The PDK used here is ASAP7 with modified .lib files: the timing, capacitance and power values were changed, while the .lef, .gds and wire RC files are unchanged. All results below are for the modified .lib, and differ from what the original PDK gives.

## config.mk

```make
export PLATFORM = asap7
export DESIGN_NAME = cmp_sequencer
export DESIGN_NICKNAME = d
export VERILOG_FILES = /design/src/rtl/cmp_sequencer.sv
export SDC_FILE = /design/constraint.sdc
export NUM_CORES = 1
export LEC_CHECK = 0
export ABC_AREA = 0
export BUFFER_PORTS_ARGS = -buffer_cell BUFx3_ASAP7_75t_R
export CORE_ASPECT_RATIO = 0.75
export CORE_MARGIN = 0.75
export CORE_UTILIZATION = 51
export CORNER = TC
export CTS_BUF_LIST = BUFx16f_ASAP7_75t_R
export DETAILED_ROUTE_END_ITERATION = 12
export GPL_TIMING_DRIVEN = 0
export PLACE_DENSITY = 0.84
export SLEW_MARGIN = 20
export SYNTH_ARGS = -nofsm -noshare
export SYNTH_HDL_FRONTEND = slang
export SYNTH_SLANG_ARGS = --single-unit
export TC_NLDM_LIB_FILES = /design/modified/asap7sc7p5t_AO_RVT_TT_nldm_211120.lib /design/modified/asap7sc7p5t_INVBUF_RVT_TT_nldm_220122.lib /design/modified/asap7sc7p5t_OA_RVT_TT_nldm_211120.lib /design/modified/asap7sc7p5t_SIMPLE_RVT_TT_nldm_211120.lib /design/modified/asap7sc7p5t_SEQ_RVT_TT_nldm_220123.lib
export TNS_END_PERCENT = 10
```

## constraint.sdc

```tcl
# times in ps, capacitances in fF
create_clock -name CLK -period 410 [get_ports CLK]
set_clock_uncertainty 15 [all_clocks]
set_input_delay 20.5 -clock CLK [delete_from_list [all_inputs] [get_ports CLK]]
set_output_delay 20.5 -clock CLK [all_outputs]
set_load 5 [all_outputs]
```

## src/rtl/cmp_sequencer.sv

```systemverilog
// cmp_sequencer: issues the masked EQ/GT/LT functions to the ALU compare unit
// one per cycle, decodes the returned codes and hands back a result vector.
module cmp_sequencer #(
    parameter int IN_DATA_WIDTH  = 16,
    parameter int OUT_DATA_WIDTH = 3
) (
    input  logic                      CLK,
    input  logic                      RST,
    input  logic                      CMD_VALID,
    output logic                      CMD_READY,
    input  logic [IN_DATA_WIDTH-1:0]  CMD_A,
    input  logic [IN_DATA_WIDTH-1:0]  CMD_B,
    input  logic [2:0]                CMD_MASK,
    output logic [IN_DATA_WIDTH-1:0]  A,
    output logic [IN_DATA_WIDTH-1:0]  B,
    output logic [1:0]                ALU_FUNC,
    output logic                      CMP_Enable,
    input  logic [OUT_DATA_WIDTH-1:0] CMP_OUT,
    input  logic                      CMP_Flag,
    output logic                      RES_VALID,
    input  logic                      RES_READY,
    output logic [2:0]                RES_VEC,
    output logic                      RES_ERR
);

    localparam logic [1:0] S_IDLE  = 2'b00;
    localparam logic [1:0] S_ISSUE = 2'b01;
    localparam logic [1:0] S_DRAIN = 2'b10;
    localparam logic [1:0] S_DONE  = 2'b11;

    localparam logic [1:0] F_IDLE = 2'b00;
    localparam logic [1:0] F_EQ   = 2'b01;
    localparam logic [1:0] F_GT   = 2'b10;
    localparam logic [1:0] F_LT   = 2'b11;

    logic [1:0] r_state;
    logic [2:0] r_pending;
    logic [2:0] r_orig_mask;
    logic       r_cap_valid;
    logic [1:0] r_cap_func;

    logic       w_accept;
    logic [2:0] w_issue_src;
    logic [1:0] w_next_func;
    logic [2:0] w_next_pending;
    logic       w_hit;
    logic [2:0] w_vec_next;

    function automatic logic [1:0] lowest_func(input logic [2:0] m);
        logic [1:0] f;
        f = F_IDLE;
        if (m[0])      f = F_EQ;
        else if (m[1]) f = F_GT;
        else if (m[2]) f = F_LT;
        return f;
    endfunction

    assign CMD_READY = (r_state == S_IDLE) && !RST;
    assign RES_VALID = (r_state == S_DONE);
    assign w_accept  = CMD_VALID && CMD_READY;

    // Outputs are registered, so the function shown next cycle is chosen now:
    // from the incoming mask at acceptance, from the pending mask in ISSUE.
    always_comb begin
        // NOTE: every always_comb output gets a default first so no path leaves
        // it unassigned; otherwise synthesis infers a latch.
        w_issue_src    = (r_state == S_IDLE) ? CMD_MASK : r_pending;
        w_next_func    = lowest_func(w_issue_src);
        w_next_pending = w_issue_src & (w_issue_src - 3'd1);
        w_hit          = (CMP_OUT == OUT_DATA_WIDTH'(r_cap_func));
        w_vec_next     = RES_VEC;
        if (r_cap_valid) begin
            case (r_cap_func)
                F_EQ:    w_vec_next[0] = w_hit;
                F_GT:    w_vec_next[1] = w_hit;
                F_LT:    w_vec_next[2] = w_hit;
                default: w_vec_next = RES_VEC;
            endcase
        end
    end

    // NOTE: sequential state uses non-blocking assignments so every register
    // samples pre-edge values regardless of statement order.
    always_ff @(posedge CLK) begin
        if (RST) begin
            r_state     <= S_IDLE;
            r_pending   <= 3'b000;
            r_orig_mask <= 3'b000;
            r_cap_valid <= 1'b0;
            r_cap_func  <= F_IDLE;
            A           <= '0;
            B           <= '0;
            ALU_FUNC    <= F_IDLE;
            CMP_Enable  <= 1'b0;
            RES_VEC     <= 3'b000;
            RES_ERR     <= 1'b0;
        end else begin
            // One-stage capture pipe: the code issued last cycle is checked now.
            r_cap_valid <= CMP_Enable;
            r_cap_func  <= ALU_FUNC;
            RES_VEC     <= w_vec_next;

            case (r_state)
                S_IDLE: begin
                    if (w_accept) begin
                        A           <= CMD_A;
                        B           <= CMD_B;
                        r_orig_mask <= CMD_MASK;
                        RES_VEC     <= 3'b000;
                        RES_ERR     <= 1'b0;
                        r_pending   <= w_next_pending;
                        ALU_FUNC    <= w_next_func;
                        CMP_Enable  <= (CMD_MASK != 3'b000);
                        r_state     <= (CMD_MASK == 3'b000) ? S_DONE : S_ISSUE;
                    end
                end
                S_ISSUE: begin
                    if (!CMP_Flag) RES_ERR <= 1'b1;
                    r_pending  <= w_next_pending;
                    ALU_FUNC   <= w_next_func;
                    CMP_Enable <= (r_pending != 3'b000);
                    if (r_pending == 3'b000) r_state <= S_DRAIN;
                end
                S_DRAIN: begin
                    // Full mask: exactly one of EQ/GT/LT must hold.
                    if (r_orig_mask == 3'b111 && $countones(w_vec_next) != 1)
                        RES_ERR <= 1'b1;
                    r_state <= S_DONE;
                end
                S_DONE: begin
                    if (RES_READY) r_state <= S_IDLE;
                end
                default: r_state <= S_IDLE;
            endcase
        end
    end

endmodule
```

## asap7_excerpts/config.mk

```make
# Excerpt of asap7/config.mk
# A value set with ?= is a default, which the design's own settings replace.
export DONT_USE_CELLS          = *x1p*_ASAP7* *xp*_ASAP7*
export DONT_USE_CELLS          += SDF* ICG*
export IO_PLACER_H             ?= M4
export IO_PLACER_V             ?= M5
export MIN_ROUTING_LAYER       ?= M2
export MIN_CLK_ROUTING_LAYER   ?= M4
export MAX_ROUTING_LAYER       ?= M7
```

## asap7_excerpts/tech.lef

```lef
# Excerpt of asap7/lef/asap7_tech_1x_201209.lef
LAYER M2
  TYPE ROUTING ;
  DIRECTION HORIZONTAL ;
  WIDTH 0.018 ;
  PITCH 0.045 0.036 ;
END M2
LAYER M3
  TYPE ROUTING ;
  DIRECTION VERTICAL ;
  PITCH 0.036 ;
  WIDTH 0.018 ;
END M3
LAYER M4
  TYPE ROUTING ;
  DIRECTION HORIZONTAL ;
  PITCH 0.048 ;
  WIDTH 0.024 ;
END M4
LAYER M5
  TYPE ROUTING ;
  DIRECTION VERTICAL ;
  PITCH 0.048 ;
  WIDTH 0.024 ;
END M5
LAYER M6
  TYPE ROUTING ;
  DIRECTION HORIZONTAL ;
  PITCH 0.064 ;
  WIDTH 0.032 ;
END M6
LAYER M7
  TYPE ROUTING ;
  DIRECTION VERTICAL ;
  PITCH 0.064 ;
  WIDTH 0.032 ;
  TYPE ROUTING ;
  DIRECTION VERTICAL ;
END M7
# Excerpt of asap7/lef/asap7sc7p5t_28_R_1x_220121a.lef
SITE asap7sc7p5t
  CLASS CORE ;
  SIZE 0.054 BY 0.270 ;
END asap7sc7p5t
```

## asap7_excerpts/setRC.tcl

```tcl
# Excerpt of asap7/setRC.tcl
# kohm/um and fF/um, for estimates until the routed wires are extracted.
set_layer_rc -layer M2 -resistance 4.62311E-02 -capacitance 1.84542E-01
set_layer_rc -layer M3 -resistance 3.63251E-02 -capacitance 1.53955E-01
set_layer_rc -layer M4 -resistance 2.03083E-02 -capacitance 1.89434E-01
set_layer_rc -layer M5 -resistance 1.93005E-02 -capacitance 1.71593E-01
set_layer_rc -layer M6 -resistance 1.18619E-02 -capacitance 1.76146E-01
set_layer_rc -layer M7 -resistance 1.25311E-02 -capacitance 1.47030E-01
set_wire_rc -signal -resistance 3.23151E-02 -capacitance 1.73323E-01
set_wire_rc -clock -resistance 5.13971E-02 -capacitance 1.44549E-01
```

## asap7_excerpts/modified/cells.lib

```liberty
/* modified .lib: these are not the original PDK's values */
/* Excerpt of the modified library that the flow read. It holds, for a selection of cell families,
   the type with the most total area after synthesis of the first run. Some cells of the worst setup
   path after synthesis of the first run are included. Some of that path's arcs have their delay
   table, with only the index points near the path's slews and loads. Of an arc's conditions, only
   those that set its delay on the path are kept. The other tables are samples, cut to their first
   index points. All files have the units and conditions of the first. Other cells, attributes and
   tables are omitted. */
/* /design/modified/asap7sc7p5t_AO_RVT_TT_nldm_211120.lib (modified) */
library (asap7sc7p5t_AO_RVT_TT_nldm_211120) {
  delay_model : table_lookup;
  capacitive_load_unit (1,ff);
  leakage_power_unit : "1pW";
  time_unit : "1ps";
  voltage_unit : "1V";
  nom_voltage : 0.7;
  lu_table_template (delay_template_7x7_x1) {
    variable_1 : input_net_transition;
    variable_2 : total_output_net_capacitance;
  }
  power_lut_template (power_template_7x7_x1) {
    variable_1 : input_transition_time;
    variable_2 : total_output_net_capacitance;
  }
  cell (AO21x1_ASAP7_75t_R) {
    area : 0.08748;
    leakage_power () {
      value : 72.7998;
    }
    pin (Y) {
      direction : output;
      function : "(A1 * A2) + (B)";
      max_capacitance : 46.08;
      timing () {
        related_pin : "A1";
        timing_sense : positive_unate;
        timing_type : combinational;
        cell_fall (delay_template_7x7_x1) {
          index_1 ("10, 20");
          index_2 ("0.72, 1.44");
          values ( \
            "21.3802, 24.4523", \
            "24.6716, 27.7318" \
          );
        }
      }
      internal_power () {
        related_pin : "B";
        when : "(!A1 * !A2)";
        rise_power (power_template_7x7_x1) {
          index_1 ("5, 10, 20");
          index_2 ("0.72, 1.44");
          values ( \
            "0.192037, 0.199739", \
            "0.184133, 0.1914", \
            "0.176388, 0.182513" \
          );
        }
      }
    }
    pin (A1) {
      direction : input;
      capacitance : 0.44482;
      rise_capacitance : 0.44482;
      fall_capacitance : 0.437983;
    }
    pin (A2) {
      direction : input;
      capacitance : 0.456016;
      rise_capacitance : 0.456016;
      fall_capacitance : 0.455688;
    }
    pin (B) {
      direction : input;
      capacitance : 0.45659;
      rise_capacitance : 0.451608;
      fall_capacitance : 0.45659;
    }
  }
}
/* /design/modified/asap7sc7p5t_INVBUF_RVT_TT_nldm_220122.lib (modified) */
library (asap7sc7p5t_INVBUF_RVT_TT_nldm_211120) {
  lu_table_template (delay_template_7x7_x1) {
    variable_1 : input_net_transition;
    variable_2 : total_output_net_capacitance;
  }
  cell (BUFx2_ASAP7_75t_R) {
    area : 0.0729;
    leakage_power () {
      value : 77.7628;
    }
    pin (Y) {
      direction : output;
      function : "A";
      max_capacitance : 92.16;
    }
    pin (A) {
      direction : input;
      capacitance : 0.45948;
      rise_capacitance : 0.45948;
      fall_capacitance : 0.459438;
    }
  }
  cell (BUFx6f_ASAP7_75t_R) {
    area : 0.1458;
    pin (Y) {
      direction : output;
      function : "A";
      max_capacitance : 184.32;
      timing () {
        related_pin : "A";
        timing_sense : positive_unate;
        timing_type : combinational;
        cell_fall (delay_template_7x7_x1) {
          index_1 ("20, 40");
          index_2 ("2.88, 5.76");
          values ( \
            "25.7251, 28.4095", \
            "33.0012, 35.8188" \
          );
        }
      }
    }
    pin (A) {
      direction : input;
      capacitance : 1.03447;
      rise_capacitance : 1.03345;
      fall_capacitance : 1.03447;
    }
  }
  cell (INVx1_ASAP7_75t_R) {
    area : 0.04374;
    leakage_power () {
      value : 18.9288;
    }
    pin (Y) {
      direction : output;
      function : "!A";
      max_capacitance : 46.08;
      timing () {
        related_pin : "A";
        timing_sense : negative_unate;
        timing_type : combinational;
        cell_rise (delay_template_7x7_x1) {
          index_1 ("5, 10, 20");
          index_2 ("0.72, 1.44, 2.88");
          values ( \
            "10.5679, 15.0571, 23.8305", \
            "13.31, 17.7723, 26.4887", \
            "17.7376, 23.361, 32.3818" \
          );
        }
      }
    }
    pin (A) {
      direction : input;
      capacitance : 0.60133;
      rise_capacitance : 0.60133;
      fall_capacitance : 0.601058;
    }
  }
}
/* /design/modified/asap7sc7p5t_OA_RVT_TT_nldm_211120.lib (modified) */
library (asap7sc7p5t_OA_RVT_TT_nldm_211120) {
  lu_table_template (delay_template_7x7_x1) {
    variable_1 : input_net_transition;
    variable_2 : total_output_net_capacitance;
  }
  cell (OA211x2_ASAP7_75t_R) {
    area : 0.11664;
    leakage_power () {
      value : 60.2095;
    }
    pin (Y) {
      direction : output;
      function : "(A1 * B * C) + (A2 * B * C)";
      max_capacitance : 92.16;
      timing () {
        related_pin : "B";
        timing_sense : positive_unate;
        timing_type : combinational;
        when : "(A1 * A2 * C)";
        cell_fall (delay_template_7x7_x1) {
          index_1 ("5, 10, 20, 40");
          index_2 ("1.44, 2.88");
          values ( \
            "55.7931, 62.1676", \
            "58.5683, 64.9962", \
            "63.8159, 70.2128", \
            "75.8872, 82.1995" \
          );
        }
      }
    }
    pin (A1) {
      direction : input;
      capacitance : 0.463687;
      rise_capacitance : 0.458967;
      fall_capacitance : 0.463687;
    }
    pin (A2) {
      direction : input;
      capacitance : 0.491063;
      rise_capacitance : 0.490818;
      fall_capacitance : 0.491063;
    }
    pin (B) {
      direction : input;
      capacitance : 0.374121;
      rise_capacitance : 0.374121;
      fall_capacitance : 0.368172;
    }
    pin (C) {
      direction : input;
      capacitance : 0.384231;
      rise_capacitance : 0.384231;
      fall_capacitance : 0.376063;
    }
  }
}
/* /design/modified/asap7sc7p5t_SIMPLE_RVT_TT_nldm_211120.lib (modified) */
library (asap7sc7p5t_SIMPLE_RVT_TT_nldm_211120) {
  lu_table_template (delay_template_7x7_x1) {
    variable_1 : input_net_transition;
    variable_2 : total_output_net_capacitance;
  }
  power_lut_template (power_template_7x7_x1) {
    variable_1 : input_transition_time;
    variable_2 : total_output_net_capacitance;
  }
  cell (AND3x1_ASAP7_75t_R) {
    area : 0.08748;
    leakage_power () {
      value : 40.304;
    }
    pin (Y) {
      direction : output;
      function : "(A * B * C)";
      max_capacitance : 46.08;
      timing () {
        related_pin : "A";
        timing_sense : positive_unate;
        timing_type : combinational;
        cell_rise (delay_template_7x7_x1) {
          index_1 ("5, 10, 20");
          index_2 ("0.72, 1.44");
          values ( \
            "21.2461, 24.915", \
            "22.503, 26.2178", \
            "25.2831, 28.8912" \
          );
        }
      }
      internal_power () {
        related_pin : "C";
        rise_power (power_template_7x7_x1) {
          index_1 ("5, 10, 20");
          index_2 ("0.72, 1.44");
          values ( \
            "0.132687, 0.138475", \
            "0.128323, 0.133846", \
            "0.121891, 0.126902" \
          );
        }
      }
    }
    pin (A) {
      direction : input;
      capacitance : 0.518984;
      rise_capacitance : 0.51841;
      fall_capacitance : 0.518984;
    }
    pin (B) {
      direction : input;
      capacitance : 0.486653;
      rise_capacitance : 0.486653;
      fall_capacitance : 0.476169;
    }
    pin (C) {
      direction : input;
      capacitance : 0.486015;
      rise_capacitance : 0.486015;
      fall_capacitance : 0.474564;
    }
  }
  cell (NAND2x1_ASAP7_75t_R) {
    area : 0.08748;
    leakage_power () {
      value : 72.076;
    }
    pin (Y) {
      direction : output;
      function : "(!A) + (!B)";
      max_capacitance : 46.08;
      timing () {
        related_pin : "A";
        timing_sense : negative_unate;
        timing_type : combinational;
        cell_rise (delay_template_7x7_x1) {
          index_1 ("5, 10");
          index_2 ("0.72, 1.44");
          values ( \
            "11.1035, 14.2752", \
            "12.939, 16.2148" \
          );
        }
      }
    }
    pin (A) {
      direction : input;
      capacitance : 0.851557;
      rise_capacitance : 0.851557;
      fall_capacitance : 0.820415;
    }
    pin (B) {
      direction : input;
      capacitance : 0.851685;
      rise_capacitance : 0.850405;
      fall_capacitance : 0.851685;
    }
  }
  cell (NOR2x1_ASAP7_75t_R) {
    area : 0.08748;
    leakage_power () {
      value : 64.009;
    }
    pin (Y) {
      direction : output;
      function : "(!A * !B)";
      max_capacitance : 46.08;
    }
    pin (A) {
      direction : input;
      capacitance : 1.00136;
      rise_capacitance : 0.963743;
      fall_capacitance : 1.00136;
    }
    pin (B) {
      direction : input;
      capacitance : 1.01718;
      rise_capacitance : 1.01718;
      fall_capacitance : 1.01471;
    }
  }
  cell (NOR2x2_ASAP7_75t_R) {
    area : 0.1458;
    pin (Y) {
      direction : output;
      function : "(!A * !B)";
      max_capacitance : 92.16;
      timing () {
        related_pin : "A";
        timing_sense : negative_unate;
        timing_type : combinational;
        cell_fall (delay_template_7x7_x1) {
          index_1 ("20, 40, 80");
          index_2 ("1.44, 2.88, 5.76");
          values ( \
            "20.108, 24.3105, 31.4728", \
            "26.7184, 32.4272, 41.4308", \
            "35.9403, 43.3094, 55.849" \
          );
        }
      }
    }
    pin (A) {
      direction : input;
      capacitance : 1.93079;
      rise_capacitance : 1.86264;
      fall_capacitance : 1.93079;
    }
    pin (B) {
      direction : input;
      capacitance : 2.05083;
      rise_capacitance : 2.05083;
      fall_capacitance : 2.04352;
    }
  }
  cell (OR3x1_ASAP7_75t_R) {
    area : 0.08748;
    leakage_power () {
      value : 68.1627;
    }
    pin (Y) {
      direction : output;
      function : "(A) + (B) + (C)";
      max_capacitance : 46.08;
      timing () {
        related_pin : "B";
        timing_sense : positive_unate;
        timing_type : combinational;
        cell_fall (delay_template_7x7_x1) {
          index_1 ("10, 20, 40");
          index_2 ("0.72, 1.44");
          values ( \
            "45.713, 51.4499", \
            "49.5458, 55.2851", \
            "56.7142, 62.5235" \
          );
        }
      }
    }
    pin (A) {
      direction : input;
      capacitance : 0.431802;
      rise_capacitance : 0.431802;
      fall_capacitance : 0.430271;
    }
    pin (B) {
      direction : input;
      capacitance : 0.403735;
      rise_capacitance : 0.395472;
      fall_capacitance : 0.403735;
    }
    pin (C) {
      direction : input;
      capacitance : 0.403944;
      rise_capacitance : 0.39491;
      fall_capacitance : 0.403944;
    }
  }
  cell (XOR2x2_ASAP7_75t_R) {
    area : 0.16038;
    leakage_power () {
      value : 141.184;
    }
    pin (Y) {
      direction : output;
      function : "(A * !B) + (!A * B)";
      max_capacitance : 92.16;
      timing () {
        related_pin : "A";
        timing_sense : positive_unate;
        timing_type : combinational;
        when : "!B";
        cell_rise (delay_template_7x7_x1) {
          index_1 ("5, 10");
          index_2 ("1.44, 2.88, 5.76");
          values ( \
            "23.9652, 28.0296, 34.9953", \
            "25.2202, 29.2818, 36.2474" \
          );
        }
      }
    }
    pin (A) {
      direction : input;
      capacitance : 0.727461;
      rise_capacitance : 0.662926;
      fall_capacitance : 0.727461;
    }
    pin (B) {
      direction : input;
      capacitance : 0.767904;
      rise_capacitance : 0.767904;
      fall_capacitance : 0.761826;
    }
  }
}
/* /design/modified/asap7sc7p5t_SEQ_RVT_TT_nldm_220123.lib (modified) */
library (asap7sc7p5t_SEQ_RVT_TT_nldm_220123) {
  lu_table_template (delay_template_7x7) {
    variable_1 : input_net_transition;
    variable_2 : total_output_net_capacitance;
  }
  power_lut_template (passive_power_template_7x1) {
    variable_1 : input_transition_time;
  }
  cell (DFFHQNx1_ASAP7_75t_R) {
    area : 0.2916;
    leakage_power () {
      value : 142.437;
    }
    pin (QN) {
      direction : output;
      function : "IQN";
      max_capacitance : 46.08;
      timing () {
        related_pin : "CLK";
        timing_sense : non_unate;
        timing_type : rising_edge;
        cell_rise (delay_template_7x7) {
          index_1 ("5, 10");
          index_2 ("2.88, 5.76, 11.52");
          values ( \
            "62.6796, 76.6526, 101.469", \
            "64.4992, 78.4703, 103.287" \
          );
        }
      }
    }
    pin (CLK) {
      direction : input;
      capacitance : 0.427262;
      rise_capacitance : 0.42702;
      fall_capacitance : 0.427262;
      internal_power () {
        when : "(!D * !QN)";
        fall_power (passive_power_template_7x1) {
          index_1 ("5, 10");
          values ( \
            "0.877971, 0.87272" \
          );
        }
      }
    }
    pin (D) {
      direction : input;
      capacitance : 0.50294;
      rise_capacitance : 0.50294;
      fall_capacitance : 0.500135;
    }
    ff (IQN,IQNN) {
      clocked_on : "CLK";
      next_state : "!D";
    }
  }
}
```

Results with the modified .lib:
==> Cells and area after synthesis of the first run, for the excerpt's cell types <==
{ "synth_cells_by_type": {"columns": ["cell", "count", "total_area_um2"], "rows": [
  ["DFFHQNx1", 49, 14.288],
  ["AO21x1", 40, 3.499],
  ["AND3x1", 34, 2.974],
  ["INVx1", 49, 2.143],
  ["BUFx2", 20, 1.458],
  ["NAND2x1", 14, 1.225],
  ["OA211x2", 10, 1.166],
  ["NOR2x1", 7, 0.612],
  ["OR3x1", 6, 0.525],
  ["XOR2x2", 2, 0.321],
  ["BUFx6f", 1, 0.146],
  ["NOR2x2", 1, 0.146],
  ["types not in the excerpt (11)", 27, 2.843],
  ["all cells", 260, 31.347]
]} }

==> Worst setup path after synthesis of the first run, arc by arc <==
No wires, ideal clock.
{ "synth_path_start": {"kind": "reg2reg", "launch_clk_at_ps": 0.0} }
{ "synth_path_arcs": {"columns": ["cell", "arc", "edges", "input_slew_ps", "output_load_fF", "arc_delay_ps"], "rows": [
  ["DFFHQNx1", "CLK -> QN", "rise -> rise", 0.0, 4.25, 67.5],
  ["NOR2x2", "A -> Y", "rise -> fall", 50.8, 2.75, 34.8],
  ["OA211x2", "B -> Y", "fall -> fall", 35.5, 1.09, 71.6],
  ["AO32x1", "B2 -> Y", "fall -> fall", 22.9, 0.40, 33.0],
  ["OR3x1", "B -> Y", "fall -> fall", 10.7, 0.44, 43.7],
  ["AO21x1", "A1 -> Y", "fall -> fall", 16.4, 0.37, 22.0],
  ["OA211x2", "B -> Y", "fall -> fall", 7.8, 1.03, 55.5],
  ["BUFx6f", "A -> Y", "fall -> fall", 22.6, 0.50, 24.4]
]} }
{ "synth_path_end": {"arrival_time_ps": 352.7, "required_ps": 389.5, "setup_slack_ps": 36.8} }

Results with the modified .lib:
==> results of run 1 <==
[layout by cell type, fill, tap and decap left out, types with 6 or more instances in the layout]
cell type	count
BUFx3	85
BUFx2	72
DFFHQNx1	49
INVx1	49
AO21x1	40
AND3x1	34
NAND2x1	14
OA211x2	10
OA21x2	9
NOR2x1	7
OR3x1	6
BUFx16f	6
[worst max-delay path, cell delays in order (launching register included)]
cell	delay, ps
DFFHQNx1	74
NOR2x2	39
OA211x2	76
AO32x1	35
OR3x1	44
AO21x1	22
OA211x2	56
BUFx6f	24
[metal layers]
| layer | wire, um | share of wire | global-route usage |
|---|---|---|---|
| M2 | 256 | 0.37 | 0.206 |
| M3 | 322 | 0.46 | 0.179 |
| M4 | 79 | 0.11 | 0.0506 |
| M5 | 38 | 0.055 | 0.0318 |
| M6 | 0 | 0 | 0 |
| M7 | 0 | 0 | 0 |
[state kept, by name, summed over array words and instances (netlist names), 2 cells and up]
register     cells
r_state          2
r_pending        2
r_orig_mask      3
A               16
ALU_FUNC         2
RES_VEC          3
r_cap_func       2
B               16
[final cells by class]
type	count	area, um2
sequential	49	14.3
multi-input combinational	137	13.0
fill	267	12.6
timing repair buffer	134	11.0
inverter	50	2.20
clock buffer	6	1.92
buffer	24	1.87
tap	48	1.40
clock inverter	2	0.160
[per-stage QoR]
step / cell area (um2) / power, uW
after CTS: 44.6 / 658
after detailed placement: 39.9 / 407
after global placement: 39.9 / 406
after global routing: 45.8 / 673
after floorplan: 31.3 / 357
final: 45.8 / 662
[power groups by stage]
stage / sequential [uW] / clock [uW] / combinational (uW)
floorplan: 265 / 0 / 92.3
global placement: 265 / 0 / 141
detailed placement: 265 / 0 / 142
CTS: 259 / 247 / 152
global route: 259 / 252 / 162
finish: 259 / 246 / 156
[worst paths after layout]
kind,from,to,slack [ps],depth (start not counted)
worst max-delay path,r_cap_func[0],RES_ERR,21,7
worst min-delay path,CMD_B[4],B[4],0.9,3
worst max register to register,r_cap_func[0],RES_ERR,21,7
worst min register to register,CMP_Enable,r_cap_valid,52,1
[kinds of logic after synthesis]
group	Yosys count	synth area share
compound gates	67	0.210
buf+inv	74	0.130
flops	49	0.456
simple gates	68	0.194
xor+xnor	2	0.0102
[timing repair]
item | CTS | global route
endpoints found under the hold margin | 34 | 17
hold buffers | 35 | 17
setup buffers | 0 | 0
==> flow_summary.toml, run 1 <==
[placed_design]
gp_congestion = 0.561
placedCellCount = 390
dpl_worst_slack_ps = 24.7
io_buffers = 82
hpwl_um = 483

[floorplanning]
rows = 24
die-width_um = 10.6
io_pins = 84
die_area_um2 = 87.5
start_util = 0.536
core_region_area_um2 = 58.4
fp.dieH_um = 8.29

[yosys]
synthCells = 260
syn_nets = 303
synth.avg_cell_area_um2 = 0.121
synthTopCellsByArea = "DFFHQNx1, AO21x1, AND3x1, INVx1, BUFx2"
netlist_top_cells_count = "DFFHQNx1, INVx1, AO21x1"
synth_top_area_share = 0.456
ys_seq_elements = 49
ys_seq_area_frac = 0.456
synthFlopType = "DFFHQNx1"
synth_top_area_cell = "DFFHQNx1"
ys_types = 23
async_flop_share = 0
yosysWarnings = 1
syn_area_um2 = 31.3

[timing]
worst_pin_slew_ps = 72.5
grt_setup_unrepaired = "false"
max_freq_ghz = 2.57
setup_viol = 0
finalMaxSlewViolations = 0
slew_headroom = 0.773
period_share = 0.949
finalHoldViolations = 0
fin_setup_tns_ps = 0
finalWorstSetupSlack_ps = 20.7
post-route-min-period_ps = 389
hold_ws_ps = 0.888

[routing]
drc = 0
wire_per_inst_um = 1.55
antenna_left = 0
drt-total-wl_um = 696
firstDrtPassIters = 2
vias = 2690
vias_per_cell = 5.98
drtIter0Drc = 87

[cts]
cts-root-buf = "BUFx16f"
htreeDepth = 2
cts-resized-gates = 0
clk_latency_ps = 49
clockBufferDepth = 2
cts_tree = "built"
cts_sinks = 49
path_clk_slew_ps = 14
cts_made_buffers = 5

[power_and_ir_drop]
p_int_uw = 546
power_density_nw_per_um2 = 14400
vdd_ir_drop_max_mv = 5.19
pwr-share-seq = 0.391
clkPwrFrac = 0.372
p_sw_frac = 0.174
switchingPower_uw = 115
p_leak_uw = 0.0258
combPwrFrac = 0.236

[critical_path]
startpoint_type = "flop"
arrival_ps = 418
crit_required_ps = 438
setup.worst_path.end_class = "flop"
path_class = "flop to flop"
worst-path-max-fanout = 5

[grt]
grt_pass1_wl_mm = 1.06
globalRouteOverflowTotal = 0
grt_usage = 0.0955
grt_pass1_vias = 2504
grt_max_degree = 17

[job]
maxCapViolCount = 0

[layout]
fin_nets = 444
final_cells = 450
antenna_cells = 0
final_core_util = 0.784
synthToLayoutAreaGrowth_pct = 46.1
drive_gt1_frac = 0.483

[worst_hold_path]
hold_class = "input port to flop"

[status]
outcome = "completed"
(Power assumes the default switching activity.)
==> run 2, diff against run 1 <==
ABC_CLOCK_PERIOD_IN_PS = 360   (was unset)
clock period = 360 ps   (was 410 ps; I/O delays follow)
Results with the modified .lib:
==> run 2 against run 1 <==
Utilization up 2.0 points. Total power up 9.6%. Clock power about the same. Sequential share of layout area down 0.77 points. Highest routed layer unchanged. Largest power group unchanged. Flip-flop and latch count unchanged. Final cell count up 3.6%.
==> flow_summary.toml, run 2 (synthesis gave the netlist of run 1 again) <==
[routing]
vias = 2829
drt-total-wl_um = 733
drc = 0
firstDrtPassIters = 4
wire_per_inst_um = 1.57
vias_per_cell = 6.07
drtIter0Drc = 64
antenna_left = 0

[layout]
final_common_cell = "BUFx3"
final_cells = 466
top_regs = "A x16, B x16"
synthToLayoutAreaGrowth_pct = 49.8
final_cell_mix = "BUFx3, BUFx2, INVx1, DFFHQNx1, AO21x1"
antenna_cells = 0
fin_nets = 460
drive_gt1_frac = 0.502

[worst_hold_path]
hold_end = "B[12]"
hold_class = "input port to flop"
hold_depth = 3
hp-start = "CMD_B[12]"

[timing]
finalWorstSetupSlack_ps = 11.2
slew_headroom = 0.782
period_share = 0.969
max_freq_ghz = 2.87
finalMaxSlewViolations = 0
finalHoldViolations = 0
post-route-min-period_ps = 349
worst_pin_slew_ps = 69.8
hold_ws_ps = 0.00358
setup_viol = 0

[critical_path]
r2r_slack_ps = 11
crit_required_ps = 380
arrival_ps = 369
reg2reg_from = "r_state[0]"
startpoint_type = "flop"
setup.worst_path.end_class = "flop"
worst-path-max-fanout = 9
ff2ff_path_depth = 7
worstReg2RegEnd = "r_state[1]"
path_class = "flop to flop"

[cts]
cts-root-buf = "BUFx16f"
cts_made_buffers = 5
clockBufferDepth = 2
clk_latency_ps = 49
cts_sinks = 49
htreeDepth = 2
cts_tree = "built"
path_clk_slew_ps = 13

[power_and_ir_drop]
p_leak_uw = 0.0267
pwr-share-seq = 0.407
vdd_ir_drop_max_mv = 7.57
clkPwrFrac = 0.336
p_int_uw = 593
power_density_nw_per_um2 = 15400
combPwrFrac = 0.257
switchingPower_uw = 132
p_sw_frac = 0.181

[placed_design]
placedCellCount = 390
hpwl_um = 488
gp_congestion = 0.562
dpl_worst_slack_ps = -22.7
io_buffers = 82

[grt]
grt_pass1_vias = 2743
globalRouteOverflowTotal = 0
grt_pass1_wl_mm = 1.16
grt_max_degree = 16
grt_usage = 0.103

[floorplanning]
fp.dieH_um = 8.29
rows = 24
die_area_um2 = 87.5
core_region_area_um2 = 58.4
start_util = 0.536
die-width_um = 10.6
io_pins = 84

[job]
maxCapViolCount = 0

[status]
outcome = "completed"
## run 2: cell types whose count changed in the layout (fill, tap and decap cells not counted), sizes merged
cell / before / now
BUF: 164 / 179
INV: 52 / 53
## run 2: final cells by class
type                       count  area, um2
sequential                    49       14.3
clock buffer                   5       1.60
inverter                      50       2.20
buffer                        22       1.84
tap                           48       1.40
clock inverter                 3      0.204
fill                         261       11.5
timing repair buffer         152       12.4
multi-input combinational    137       13.0
## run 2: timing repair
action	in CTS	in global routing
setup buffers	2	4
hold endpoints to repair	37	5
gates resized for setup	1	6
endpoints found under the setup margin	18	35
hold buffers	59	5
pin swaps	2	5
## run 2: per-layer routing
layer | wire (um) | track usage | up-vias
M7 | 0 | 0 | -
M6 | 0 | 0 | 0
M5 | 40 | 0.0363 | 0
M4 | 76 | 0.0422 | 52
M3 | 343 | 0.204 | 189
M2 | 272 | 0.220 | 1442
M1 | - | - | 1146
## run 2: worst max path at each step
| stage | cells past startpoint | to | start | slack [ps] |
|---|---|---|---|---|
| finish | 7 | r_state[1] | r_state[0] | 11 |
| global route | 7 | r_state[1] | r_state[0] | -1 |
| CTS | 8 | RES_ERR | r_cap_func[0] | -6 |
| detailed placement | 7 | RES_ERR | r_cap_func[0] | -23 |
| global placement | 7 | RES_ERR | r_cap_func[0] | -19 |
| floorplan | 7 | RES_ERR | r_cap_func[0] | -9 |
## run 2: through the flow
stage | setup TNS (ps) | total power, uW | utilization | instance area (um2)
finish | 0 | 725 | 0.803 | 46.9
global route | -1.18 | 737 | 0.803 | 46.9
CTS | -5.61 | 721 | 0.792 | 46.3
detailed placement | -180 | 464 | 0.683 | 39.9
global placement | -86.2 | 462 | 0.683 | 39.9
floorplan | -9.28 | 406 | - | 31.3
## run 2: power by group through the flow
stage          Sequential (uW)  Combinational (uW)  Clock (uW)
3_5_place_dp               302                 162           0
5_1_grt                    296                 192         249
4_1_cts                    295                 182         244
2_1_floorplan              301                 105           0
3_3_place_gp               302                 160           0
6_report                   295                 186         244
## run 2: worst max-delay path, cell delays in order (launching register included)
cell and delay (ps):
DFFHQNx1 55, BUFx6f 29, NAND2x2 18, OR3x1 67, BUFx3 35, OA211x2 49
OR3x1 50, INVx1 16
==> run 3, diff against run 2 <==
BUFFER_PORTS_ARGS = unset   (was -buffer_cell BUFx3_ASAP7_75t_R)
CORE_UTILIZATION = 52   (was 51)
DONT_BUFFER_PORTS = 1   (was unset)
PLACE_DENSITY = 0.73   (was 0.84)
Results with the modified .lib:
==> run 3 against run 2 <==
The flow now finishes with violations (negative setup slack). Wire length fell by 9.3%. Critical endpoint is now RES_ERR. Largest power group unchanged. Final cell count shrank 12%. Via count down 11%.
==> flow_summary.toml, run 3 (synthesis gave the netlist of run 1 again) <==
[status]
outcome = "finished, violations left"
violations = "negative setup slack"

[job]
maxCapViolCount = 0

[layout]
final_common_cell = "BUFx2"
fillers = 300
drive_gt1_frac = 0.425
top_regs = "A x16, B x16"
multi_input_area_um2 = 13.0
fin_nets = 404
final-seq-area_um2 = 14.3
final_cells = 410
final_cell_mix = "BUFx2, INVx1, DFFHQNx1, AO21x1, AND3x1"
antenna_cells = 0
synthToLayoutAreaGrowth_pct = 32.7
stdcell_area_um2 = 41.6

[placed_design]
dpl_cell_area_um2 = 32.7
placedCellCount = 308
io_buffers = 0
gp_congestion = 0.537
hpwl_um = 439

[power_and_ir_drop]
pwr-share-seq = 0.432
clkPwrFrac = 0.351
vdd_ir_drop_max_mv = 5.63
power_density_nw_per_um2 = 16400
p_leak_uw = 0.0217
combPwrFrac = 0.218
switchingPower_uw = 124
p_sw_frac = 0.182
p_int_uw = 560

[grt]
grt_usage = 0.0960
globalRouteOverflowTotal = 0
grt_pass1_wl_mm = 1.07
grt_max_degree = 15
grt_pass1_vias = 2404

[timing]
max_freq_ghz = 2.77
finalHoldViolations = 0
grt_setup_unrepaired = "true"
fin_setup_tns_ps = -0.762
post-route-min-period_ps = 361
finalWorstSetupSlack_ps = -0.762
finalMaxSlewViolations = 0
worst_pin_slew_ps = 91.7
setup_viol = 1
slew_headroom = 0.714
period_share = 1.00

[critical_path]
startpoint_type = "flop"
arrival_ps = 390
worst-path-max-fanout = 7
setup.worst_path.end_class = "flop"
path_class = "flop to flop"
crit_required_ps = 390

[floorplanning]
io_pins = 84
core_region_area_um2 = 57.7
die-width_um = 10.5
die_area_um2 = 86.1
rows = 24
start_util = 0.543
fp.dieH_um = 8.22

[cts]
clockBufferDepth = 2
clk_latency_ps = 48
cts_tree = "built"
cts_sinks = 49
path_clk_slew_ps = 13
cts_made_buffers = 5
htreeDepth = 2
cts-root-buf = "BUFx16f"

[routing]
antenna_left = 0
drc = 0
vias_per_cell = 6.13
drt-total-wl_um = 665
drtIter0Drc = 50
firstDrtPassIters = 2
vias = 2515
wire_per_inst_um = 1.62

[worst_hold_path]
hold_class = "input port to flop"
-- run 3: cell count changes in the layout (fill, tap and decap cells not counted), sizes merged --
cell,previous run,this run
BUF,179,123
-- run 3: metal layers --
| layer | track usage | wire length, um | vias up |
|---|---|---|---|
| M3 | 0.185 | 299 | 170 |
| M1 | - | - | 1034 |
| M2 | 0.207 | 249 | 1266 |
| M4 | 0.0458 | 81 | 45 |
| M7 | 0 | 0 | - |
| M5 | 0.0300 | 35 | 0 |
| M6 | 0 | 0 | 0 |
-- run 3: power groups by stage --
| stage | Clock, uW | Combinational [uW] | Sequential [uW] |
|---|---|---|---|
| 3_5_place_dp | 0 | 112 | 302 |
| 2_1_floorplan | 0 | 105 | 301 |
| 6_report | 240 | 149 | 295 |
| 3_3_place_gp | 0 | 111 | 302 |
| 4_1_cts | 241 | 146 | 295 |
| 5_1_grt | 246 | 154 | 296 |
-- run 3: path summary, 6_finish.rpt --
path | slack, ps | cells past startpoint | to | startpoint
worst max register to register | -0.8 | 8 | RES_ERR | r_cap_func[1]
worst max-delay path | -0.8 | 8 | RES_ERR | r_cap_func[1]
worst min register to register | 50 | 1 | r_cap_valid | CMP_Enable
worst min-delay path | 0.7 | 3 | B[2] | CMD_B[2]
-- run 3: repair_timing --
action                     4_1_cts  5_1_grt
setup buffers                    3        1
pin swaps                        2        1
setup endpoints to repair        8       15
resized for setup                2        4
hold buffers                    90        0
hold endpoints to repair        39        0
-- run 3: final cells by class --
type	instances	area share
Buffer	24	0.0466
Clock buffer	5	0.0386
Clock inverter	3	0.00386
Inverter	50	0.0536
Multi-Input combinational cell	137	0.314
Sequential cell	49	0.344
Tap cell	48	0.0337
Timing Repair Buffer	94	0.166
-- run 3: metrics by stage --
stage | hold WS (ps) | util | setup slack, ps | power [uW]
after CTS | 0.0617 | 0.717 | -0.472 | 682
after global placement | 10.7 | 0.567 | -18.3 | 413
final | 0.735 | 0.720 | -0.762 | 684
after floorplan | 10.7 | - | -9.28 | 406
after detailed placement | 10.9 | 0.567 | -19.2 | 414
after global routing | 0.967 | 0.720 | -9.85 | 695
-- run 3: critical path, cell delays in order (launching register included) --
cell	delay [ps]
DFFHQNx1	50
BUFx2	35
NAND2x1	12
OA211x2	64
AO32x1	34
OR3x1	44
AO21x1	22
OA211x2	56
BUFx6f	24
